[src/rtl/mc_control_unit.sv]
// Multicycle RV64I control FSM: decodes opcode/funct fields and drives datapath
// enables and mux selects, with configurable memory wait states, trap and halt.
module mc_control_unit #(
  parameter int unsigned MEM_WAIT     = 1,
  parameter bit          ILLEGAL_TRAP = 1'b1
) (
  input  logic       clk,
  input  logic       reset,
  input  logic [6:0] opcode,
  input  logic [2:0] funct3,
  input  logic [6:0] funct7,
  input  logic       resume,
  output logic [4:0] state_out,
  output logic       ir_load,
  output logic       pc_write,
  output logic       reg_write,
  output logic       mem_write,
  output logic       load_a,
  output logic       load_b,
  output logic       load_aout,
  output logic       load_mdr,
  output logic [3:0] pc_wr_cond,
  output logic [1:0] pc_source,
  output logic [1:0] alu_src_a,
  output logic [1:0] alu_src_b,
  output logic [2:0] alu_fct,
  output logic [2:0] mem_to_reg,
  output logic [1:0] shift,
  output logic       halted,
  output logic       illegal
);

  typedef enum logic [4:0] {
    S_RST    = 5'd0,  S_FETCH = 5'd1,  S_FWAIT = 5'd2,  S_DECODE = 5'd3,
    S_ADDR   = 5'd4,  S_MRD   = 5'd5,  S_MWB   = 5'd6,  S_MWR    = 5'd7,
    S_EXR    = 5'd8,  S_EXI   = 5'd9,  S_WBALU = 5'd10, S_BRANCH = 5'd11,
    S_LUI    = 5'd12, S_SHIFT = 5'd13, S_SLT   = 5'd14, S_JAL    = 5'd15,
    S_JALR   = 5'd16, S_TRAP  = 5'd17, S_HALT  = 5'd18
  } state_t;

  localparam logic [2:0] FCT_ADD = 3'b001;
  localparam logic [2:0] FCT_SUB = 3'b010;
  localparam logic [2:0] FCT_AND = 3'b011;
  localparam logic [2:0] FCT_CMP = 3'b111;
  // A zero-wait memory still needs one MRD cycle to latch the data.
  localparam logic [3:0] LAST = (MEM_WAIT == 0) ? 4'd0 : 4'(MEM_WAIT - 1);

  state_t     state, next_state, dispatch;
  logic [3:0] wait_cnt;
  logic       wait_done;

  assign wait_done = (wait_cnt == LAST);
  assign state_out = state;

  always_ff @(posedge clk or posedge reset) begin
    if (reset) begin
      state    <= S_RST;
      wait_cnt <= '0;
    end else begin
      state <= next_state;
      if (state == S_FWAIT || state == S_MRD) wait_cnt <= wait_cnt + 4'd1;
      else                                    wait_cnt <= '0;
    end
  end

  always_comb begin
    dispatch = ILLEGAL_TRAP ? S_TRAP : S_FETCH;
    case (opcode)
      7'b0110011: begin
        if (funct7 == 7'b0000000 && funct3 == 3'b010) dispatch = S_SLT;
        else if ((funct7 == 7'b0000000 && (funct3 == 3'b000 || funct3 == 3'b111)) ||
                 (funct7 == 7'b0100000 && funct3 == 3'b000)) dispatch = S_EXR;
      end
      7'b0010011: begin
        case (funct3)
          3'b000:         dispatch = S_EXI;
          3'b010:         dispatch = S_SLT;
          3'b001, 3'b101: dispatch = S_SHIFT;
          default:        ;
        endcase
      end
      7'b0000011: if (funct3 == 3'b011) dispatch = S_ADDR;
      7'b0100011: if (funct3 == 3'b111) dispatch = S_ADDR;
      7'b1100011: begin
        if (funct3 == 3'b000 || funct3 == 3'b001 || funct3 == 3'b100 || funct3 == 3'b101)
          dispatch = S_BRANCH;
      end
      7'b1100111: if (funct3 == 3'b000) dispatch = S_JALR;
      7'b1101111: dispatch = S_JAL;
      7'b0110111: dispatch = S_LUI;
      7'b1110011: dispatch = S_HALT;
      default:    ;
    endcase
  end

  always_comb begin
    next_state = S_RST;
    case (state)
      S_RST:    next_state = S_FETCH;
      S_FETCH:  next_state = (MEM_WAIT == 0) ? S_DECODE : S_FWAIT;
      S_FWAIT:  next_state = wait_done ? S_DECODE : S_FWAIT;
      S_DECODE: next_state = dispatch;
      S_ADDR:   next_state = (opcode == 7'b0000011) ? S_MRD : S_MWR;
      S_MRD:    next_state = wait_done ? S_MWB : S_MRD;
      S_EXR, S_EXI: next_state = S_WBALU;
      S_MWB, S_MWR, S_WBALU, S_BRANCH, S_LUI, S_SHIFT, S_SLT, S_JAL, S_JALR:
                next_state = S_FETCH;
      S_TRAP:   next_state = S_TRAP;
      S_HALT:   next_state = resume ? S_FETCH : S_HALT;
      default:  next_state = S_RST;
    endcase
  end

  always_comb begin
    ir_load = 1'b0; pc_write = 1'b0; reg_write = 1'b0; mem_write = 1'b0;
    load_a = 1'b0; load_b = 1'b0; load_aout = 1'b0; load_mdr = 1'b0;
    pc_wr_cond = '0; pc_source = '0; alu_src_a = '0; alu_src_b = '0;
    alu_fct = '0; mem_to_reg = '0; shift = '0; halted = 1'b0; illegal = 1'b0;
    case (state)
      // Without a wait state the fetch completes in FETCH itself.
      S_FETCH, S_FWAIT: begin
        if ((state == S_FETCH && MEM_WAIT == 0) || (state == S_FWAIT && wait_done)) begin
          ir_load = 1'b1; pc_write = 1'b1; alu_src_b = 2'd1; alu_fct = FCT_ADD;
        end
      end
      S_DECODE: begin
        load_a = 1'b1; load_b = 1'b1; load_aout = 1'b1;
        alu_src_b = 2'd3; alu_fct = FCT_ADD;
      end
      S_ADDR: begin
        alu_src_a = 2'd1; alu_src_b = 2'd2; alu_fct = FCT_ADD; load_aout = 1'b1;
      end
      S_MRD: load_mdr = wait_done;
      S_MWB: begin reg_write = 1'b1; mem_to_reg = 3'd1; end
      S_MWR: mem_write = 1'b1;
      S_EXR: begin
        alu_src_a = 2'd1; load_aout = 1'b1;
        if (funct3 == 3'b111) alu_fct = FCT_AND;
        else if (funct7[5])   alu_fct = FCT_SUB;
        else                  alu_fct = FCT_ADD;
      end
      S_EXI: begin
        alu_src_a = 2'd1; alu_src_b = 2'd2; alu_fct = FCT_ADD; load_aout = 1'b1;
      end
      S_WBALU: reg_write = 1'b1;
      S_SLT: begin
        alu_src_a = 2'd1; alu_src_b = (opcode == 7'b0010011) ? 2'd2 : 2'd0;
        alu_fct = FCT_CMP; reg_write = 1'b1; mem_to_reg = 3'd5;
      end
      S_SHIFT: begin
        reg_write = 1'b1; mem_to_reg = 3'd3;
        if (funct3 == 3'b001)  shift = 2'b00;
        else if (funct7[5])    shift = 2'b10;
        else                   shift = 2'b01;
      end
      S_LUI: begin reg_write = 1'b1; mem_to_reg = 3'd2; end
      S_BRANCH: begin
        alu_src_a = 2'd1; pc_source = 2'd1;
        alu_fct = funct3[2] ? FCT_CMP : FCT_SUB;
        case (funct3)
          3'b000:  pc_wr_cond = 4'b0001;
          3'b001:  pc_wr_cond = 4'b0010;
          3'b101:  pc_wr_cond = 4'b0100;
          3'b100:  pc_wr_cond = 4'b1000;
          default: pc_wr_cond = 4'b0000;
        endcase
      end
      S_JAL: begin
        reg_write = 1'b1; mem_to_reg = 3'd4; pc_write = 1'b1; pc_source = 2'd1;
      end
      S_JALR: begin
        reg_write = 1'b1; mem_to_reg = 3'd4; pc_write = 1'b1; pc_source = 2'd2;
        alu_src_a = 2'd1; alu_src_b = 2'd2; alu_fct = FCT_ADD;
      end
      S_TRAP: illegal = 1'b1;
      S_HALT: halted = 1'b1;
      default: ;
    endcase
  end

endmodule

[config.mk]
export PLATFORM = ihp-sg13g2
export DESIGN_NAME = mc_control_unit
export DESIGN_NICKNAME = d
export VERILOG_FILES = /design/src/rtl/mc_control_unit.sv
export SDC_FILE = /design/constraint.sdc
export NUM_CORES = 1
export LEC_CHECK = 0
export BUFFER_PORTS_ARGS = -buffer_cell sg13g2_buf_2
export CAP_MARGIN = 20
export CORE_ASPECT_RATIO = 1.25
export CORE_MARGIN = 22
export CORE_UTILIZATION = 29
export CTS_CLUSTER_DIAMETER = 30
export DETAILED_ROUTE_END_ITERATION = 10
export PLACE_DENSITY_LB_ADDON = 0.25
export SLEW_MARGIN = 0
export SYNTH_ARGS = -nofsm -noshare
export SYNTH_HDL_FRONTEND = slang
export SYNTH_SLANG_ARGS = --single-unit
[constraint.sdc]
create_clock -name clk -period 1 [get_ports clk]
set_input_delay 0.05 -clock clk [delete_from_list [all_inputs] [get_ports clk]]
set_output_delay 0.05 -clock clk [all_outputs]
set_load 0.02 [all_outputs]
=== After elaboration in Yosys (flattened, before gate mapping) ===
Index checks and enable logic that the tools add are counted.
Widths: inputs -> output; s select.

* Bits in registers: 9
* Input port bits: 20
* Output and inout bits: 33
* Logic and storage cells: 102

* Add/subtract/negate cells: 1
* Eq/ne operators: 34
* Reduce and logical (&&, ||, !) cells: 25
* Mux-type cells: 40

{| class="wikitable"
|+ Operators with widths
! operator !! count
|-
| $pmux 5 s9 || 2
|-
| $eq 5x4->1 const B || 8
|-
| $mux 5 || 6
|-
| $pmux 3 s5 || 2
|-
| $eq 7x6->1 const B || 4
|-
| $eq 7x7->1 const B || 4
|-
| $eq 5x3->1 const B || 4
|-
| $mux 2 || 8
|-
| $pmux 4 s4 || 1
|-
| $eq 5x5->1 const B || 3
|-
| $pmux 5 s3 || 1
|-
| $mux 1 || 14
|-
| $eq 5x2->1 const B || 2
|-
| $reduce_or 10->1 || 1
|-
| $reduce_or 2->1 || 5
|-
| $eq 3x3->1 const B || 3
|-
| $mux 4 || 2
|-
| $pmux 2 s4 || 1
|-
| $reduce_or 4->1 || 2
|-
| $eq 7x2->1 const B || 1
|-
| $eq 7x5->1 const B || 1
|-
| $logic_not 7->1 || 1
|-
| $reduce_or 7->1 || 1
|-
| $eq 3x2->1 const B || 2
|-
| other kinds (13) || 21
|}

=== Logic depth before layout (Yosys ltp) ===
Gate-level depths: netlist (run 1).

* Depth after elaboration: 8
* Mapped depth: 8
* Depth with buffers taken out: 8

=== Least setup slack after synthesis (run 1) ===
OpenSTA, ideal clock, no wires.

* Path type: register -> output
* Start point: register state[2], in the netlist state_out[2]
* End point: output alu_fct[0]
* Arrival time: 1.076 ns
* Cell stages (with the launch flop): 9
* Path buffers: 2
* Data required time: 0.950 ns
* Setup slack: -0.126 ns
* Cell sequence: dfrbpq_1 > buf_4 > inv_1 > buf_4 > nor2_1 > a21oi_1 > nor3_1 > nor2_1 > nand2_1

* Word-level cells in the longest chain between the ends: 4
* Elaborated cells on any way between the ends: 14
* Classes of those cells: eq/ne (9); mux (2); reduce/logical (3)

{| class="wikitable"
|+ Ends and longest elaborated chain
! element !! RTL line !! RTL
|-
| start: declaration || 48 || <nowiki>state_t state, next_state, dispatch;</nowiki>
|-
| start signal: assignment || 60 || <nowiki>state <= next_state;</nowiki>
|-
| $eq 5x2->1 || 119, 122 ||
|-
| $logic_and 1x1->1 || 122 || <nowiki>if ((state == S_FETCH && MEM_WAIT == 0) || (state == S_FWAIT && wait_done)) begin</nowiki>
|-
| $mux 1 || 122 ||
|-
| $pmux 3 s5 (*) || 119 || <nowiki>case (state)</nowiki>
|-
| end: declaration || 26 || <nowiki>output logic [2:0] alu_fct,</nowiki>
|}

Mark *: on every way between the ends. The rest lies on a longest branch, timed or not.

=== Worst setup path after layout (run 1) ===
* Start point: register wait_cnt[0]
* End point: output pc_write

* Word-level cells in the longest chain between the ends: 4

{| class="wikitable"
|+ Ends and longest elaborated chain
! element !! RTL line !! RTL
|-
| start: declaration || 49 || <nowiki>logic [3:0] wait_cnt;</nowiki>
|-
| start signal: assignment || 61 || <nowiki>if (state == S_FWAIT || state == S_MRD) wait_cnt <= wait_cnt + 4'd1;</nowiki>
|-
| $logic_not 4->1 || 52 || <nowiki>assign wait_done = (wait_cnt == LAST);</nowiki>
|-
| $logic_and 1x1->1 || 122 ||
|-
| $mux 1 || 122 ||
|-
| $pmux 1 s2 || 119 ||
|-
| end: declaration || 15 || <nowiki>output logic pc_write,</nowiki>
|}

Every way passes these cells.

==> results.cfg, run 1 <==
[floorplanning]
core_area_um2 = 7880
start_util = 0.297
die_area_um2 = 18000
ios = 53
tap_cells = 0
die_w_um = 124
die_h_um = 144
rows = 26

[critical_path]
required_ps = 950
worstSetupPathType = reg2out
worstPathArrival_ps = 1080
setup.worst_path.start = wait_cnt[0]
crit_chain = nor4_2 > nand2b_1 > buf_2 > o21ai_1 > nand3_1 > o21ai_1 > buf_2
slowest_delay_ps = 180
cpMaxStageDelayCell = dfrbpq_1
r2r-start = wait_cnt[0]
startpoint_type = register
critPathMaxFanout = 2
worstSetupEndpointType = output port

[synth]
synth_fp_nets = 231
synth.area.top_cells = dfrbpq_1 (19%), o21ai_1 (10%), nor2_1 (8.4%), nand2_1 (6.5%), a21oi_1 (5.0%)
yosys.area.top_type_share = 0.188
synth_seq_cells = 9
syn_inst = 211
synth_cell_types = 36
ys_warn_count = 1
yosys.area.top_type = dfrbpq_1
synth_area_um2 = 2340
synth_ff_type = dfrbpq_1
yosysSeqAreaShare = 0.188
synth.avg_cell_area_um2 = 11.1

[pwr]
ir_worst_vdd_mv = 15.2
leakage_nw = 273
p_per_area_nw_per_um2 = 796

[timing]
min_period_ps = 1130
worst_pin_slew_ps = 168
fin_skew_ps = 0.989
setup_viol = 16
maxSlewViolCount = 0
rsz0062_at_grt = true
tns_ps = -944
max_freq_mhz = 883
fin_crit_sh = 1.13
layout_setup_ws_ps = -133
hold_viol_final = 0
drv_fanout = 0
slew_headroom = 0.933

[cts]
clock_latency_ps = 160
cts_tree = built
cts-root-buf = buf_4
cts_max_path_buffers = 2
worst_setup_hold_path_clk_slew_ps = 40
htree_levels = 1
hold_buffers = 0
numCtsBuffers = 3
cts.sinks = 9

[hold_path]
hold_path.startpoint = resume
min_path_type = in2reg

[detailed_routing]
num_vias = 1920
wire_per_inst_um = 22.0
first_pass_iters = 4
drt-total-wl_um = 7440
drt_iter0_drc = 143
ant_nets = 0
drc = 0
avgViaCountPerCell = 5.68

[final_layout]
final_area_um2 = 3820
drive_above_1_share = 0.414
mostFrequentLayoutCells = buf_2 (63), buf_1 (54), o21ai_1 (26)
insertedDiodeCount = 0
nNetsFinal = 359
area_delta_synth_final_pct = 63.3
final_common_cell = buf_2

[run_status]
status = finished, violations left
violations = negative setup slack

[place]
gp_congestion = 0.512
dp_hpwl_um = 6130
dpl_cell_area_um2 = 3250
portBuffers = 51

[grt]
grt_max_degree = 9
grt_pass1_vias = 1841
grt_pass1_wl_um = 11400
grtUsageTotal = 0.0544
grt_overflow = 0
antenna_found_initial = 0

[flow_run]
maxCapViolCount = 0
==> where the power goes <==
| part | switching, mW | internal (mW) |
|---|---|---|
| sequential | 0.106 | 0.619 |
| clock | 0.0724 | 0.113 |
| combinational | 1.08 | 1.05 |
| total | 1.26 | 1.78 |
==> cell usage after synthesis (5+ instances only) <==
master,n
nand2_1,21
inv_1,9
o21ai_1,26
a21oi_1,13
dfrbpq_1,9
nand3_1,12
and2_1,8
nor3_1,9
nor2_1,27
a22oi_1,10
buf_1,5
nand2b_1,9
==> repair_timing <==
action / 4_1_cts / 5_1_grt
endpoints found under the hold margin: 0 / 0
setup buffers: 11 / 10
resized for setup: 33 / 43
pin swaps: 11 / 24
endpoints found under the setup margin: 24 / 31
==> worst paths after layout <==
check,cells past startpoint,end,slack [ps]
min in group asynchronous,2,wait_cnt[2],180
setup reg to reg,8,state_out[1],-20
max in group asynchronous,3,state_out[1],610
hold reg to reg,2,wait_cnt[0],400
setup / recovery,7,pc_write,-130
hold / removal,4,state_out[4],130
==> per-stage QoR <==
step	total power [mW]	hold slack, ps	cells	worst slack [ps]	utilization
6_report	3.04	127	338	-133	0.485
5_1_grt	3.23	143	338	-215	0.485
4_1_cts	2.72	129	330	-127	0.448
3_5_place_dp	2.29	302	315	1.28	0.412
3_3_place_gp	2.29	307	315	13.9	0.412
2_1_floorplan	1.64	158	211	-14.7	-
==> area by class of cell <==
cell class | instances | area (um^2)
inverter | 11 | 72.6
clock inverter | 1 | 5.44
fill | 527 | 4050
multi-input combinational | 177 | 1840
timing repair buffer | 136 | 1400
tie | 1 | 7.26
clock buffer | 3 | 43.5
sequential | 9 | 452
==> registers in the layout, summed over array words and instances (netlist names) <==
| signal | cells |
|---|---|
| state_out | 5 |
| wait_cnt | 4 |
==> kinds of logic after synthesis <==
group	synth area share
xor gates and xnor gates	0.0310
AOI/OAI and AO/OA	0.215
buffers and inverters	0.0868
and+or+nand+nor	0.468
DFF	0.188
muxes	0.00775
other	0.00310
==> layer usage <==
| metal | GRT usage | vias up | wire (um) |
|---|---|---|---|
| Metal1 | - | 995 | - |
| Metal2 | 0.154 | 873 | 4380 |
| Metal3 | 0.0741 | 52 | 2870 |
| Metal4 | 0 | 0 | 189 |
| Metal5 | 0 | - | 0 |
==> worst max-delay path: cells and delay by family (launching register included) <==
kind,cells,cell delay [ps]
DFF,1,180
AOI/OAI and AO/OA,2,130
and+or+nand+nor,3,380
buffers and inverters,2,220
No activity file was read; power rests on OpenSTA's default activity.
==> run 2: changes to the inputs <==
--- a/config.mk
+++ b/config.mk
@@ -8,7 +8,6 @@
 export BUFFER_PORTS_ARGS = -buffer_cell sg13g2_buf_2
 export CAP_MARGIN = 20
 export CORE_ASPECT_RATIO = 1.25
-export CORE_MARGIN = 22
 export CORE_UTILIZATION = 29
 export CTS_CLUSTER_DIAMETER = 30
 export DETAILED_ROUTE_END_ITERATION = 10
==> constraint.sdc (replaced) <==
create_clock -name clk -period 1.3 [get_ports clk]
set_input_delay 0.065 -clock clk [delete_from_list [all_inputs] [get_ports clk]]
set_output_delay 0.065 -clock clk [all_outputs]
set_load 0.02 [all_outputs]
==> results.cfg, run 2 (synthesized netlist as in run 1, its figures left out) <==
[grt]
grtUsageTotal = 0.0573
grt_max_degree = 9
antenna_found_initial = 0
grt_pass1_wl_um = 10400
grt_overflow = 0
grt_pass1_vias = 1679

[detailed_routing]
num_vias = 1655
ant_nets = 0
drt_iter0_drc = 121
avgViaCountPerCell = 5.93
wl_metal3_um = 2510
first_pass_iters = 4
metal4_length_um = 244
wl_metal2_um = 3750
drt-total-wl_um = 6500
drc = 0
wire_per_inst_um = 23.3

[timing]
setup_viol = 0
worst_pin_slew_ps = 273
rsz0062_at_grt = true
fin_skew_ps = 1.58
tns_ps = 0
min_period_ps = 1210
fin_crit_sh = 0.930
slew_headroom = 0.891
max_freq_mhz = 827
drv_fanout = 0
maxSlewViolCount = 0
hold_viol_final = 0

[hold_path]
min_path_type = in2reg

[pwr]
p_per_area_nw_per_um2 = 603
leakage_nw = 312
ir_worst_vdd_mv = 3.80

[critical_path]
r2r_cells = 8
required_ps = 1240
setup.worst_path.start = wait_cnt[2]
worstSetupPathType = reg2out
r2r-start = state_out[1]
r2r_slack_ps = 200
worstSetupEndpointType = output port
r2r-end = state_out[1]
startpoint_type = register
critPathMaxFanout = 3
worstPathArrival_ps = 1140
crit_path_end = alu_src_b[0]

[place]
portBuffers = 51
dpl_cell_area_um2 = 2830
gp_congestion = 0.497
dp_hpwl_um = 5440

[floorplanning]
tap_cells = 0
die_h_um = 135
die_w_um = 115
start_util = 0.299
rows = 26
ios = 53
die_area_um2 = 15600
core_area_um2 = 7830

[final_layout]
regArea_um2 = 448
drive_above_1_share = 0.290
largest_register_ffs = 5
area_delta_synth_final_pct = 25.7
nNetsFinal = 300
mostFrequentLayoutCells = buf_2 (57), nor2_1 (27), o21ai_1 (26)
insertedDiodeCount = 0
final_common_cell = buf_2
multi_input_area_um2 = 1700
final_core_util = 0.376
fill_cells = 557
final_area_um2 = 2940

[cts]
worst_setup_hold_path_clk_slew_ps = 40
cts_max_path_buffers = 2
cts.sinks = 9
clock_latency_ps = 170
htree_levels = 1
numCtsBuffers = 3
cts-root-buf = buf_4
cts_tree = built

[flow_run]
maxCapViolCount = 0

[run_status]
status = complete, no violations
==> run 2: cell count changes in the layout (fill, tap and decap cells not counted), moves of 3 or more <==
cell     change
inv_1        +3
buf_1       -36
nor2_2      -12
nand2_2      -6
nor2_1      +12
nand2_1      +6
buf_8       -18
a21oi_2      -7
buf_2        -6
nor3_2       -4
nor3_1       +4
a21oi_1      +7
==> run 2: cell type report <==
cell class                 count  area share
clock buffer                   3      0.0148
clock inverter                 1     0.00185
inverter                      11      0.0216
multi-input combinational    177       0.577
sequential                     9       0.152
tie                            1     0.00246
timing repair buffer          77       0.230
==> run 2: critical path: stages (launching register included) <==
cell and delay (ps):
dfrbpq_2 200, nor4_2 170, nand2b_1 150, nor4_2 220, or2_1 130, buf_2 100
==> run 2: power breakdown <==
group / internal, mW / total (mW) / switching, mW
Combinational: 0.430 / 1.11 / 0.678
Clock: 0.0868 / 0.148 / 0.0614
Sequential: 0.469 / 0.518 / 0.0493
==> run 2: what timing repair did <==
item	in CTS	in global routing
endpoints found under the setup margin	2	12
setup buffers	1	3
resized for setup	1	10
hold buffers	0	0
pin swaps	2	2
hold endpoints to repair	0	0
==> run 2: worst min path at each step <==
stage | from | to | slack [ps] | cells after the start
after detailed placement | wait_cnt[0] | wait_cnt[0] | 320 | 1
after global placement | wait_cnt[0] | wait_cnt[0] | 320 | 1
after floorplan | funct3[0] | pc_wr_cond[3] | 190 | 1
after global routing | resume | state_out[4] | 160 | 4
final | resume | state_out[4] | 160 | 4
after CTS | resume | state_out[4] | 160 | 4
==> run 2: per-layer routing <==
| metal | global-route usage | share of wire |
|---|---|---|
| Metal5 | 0 | 0 |
| Metal4 | 0.000316 | 0.038 |
| Metal3 | 0.0726 | 0.39 |
| Metal2 | 0.172 | 0.58 |
==> run 2: stage by stage <==
step | total power [mW] | setup slack (ps) | hold WS [ps] | cells
global placement | 1.60 | 157 | 320 | 271
global route | 1.91 | -10.5 | 165 | 279
floorplan | 1.22 | 159 | 188 | 211
detailed placement | 1.59 | 153 | 316 | 271
finish | 1.77 | 90.6 | 162 | 279
CTS | 1.75 | 6.17 | 158 | 276
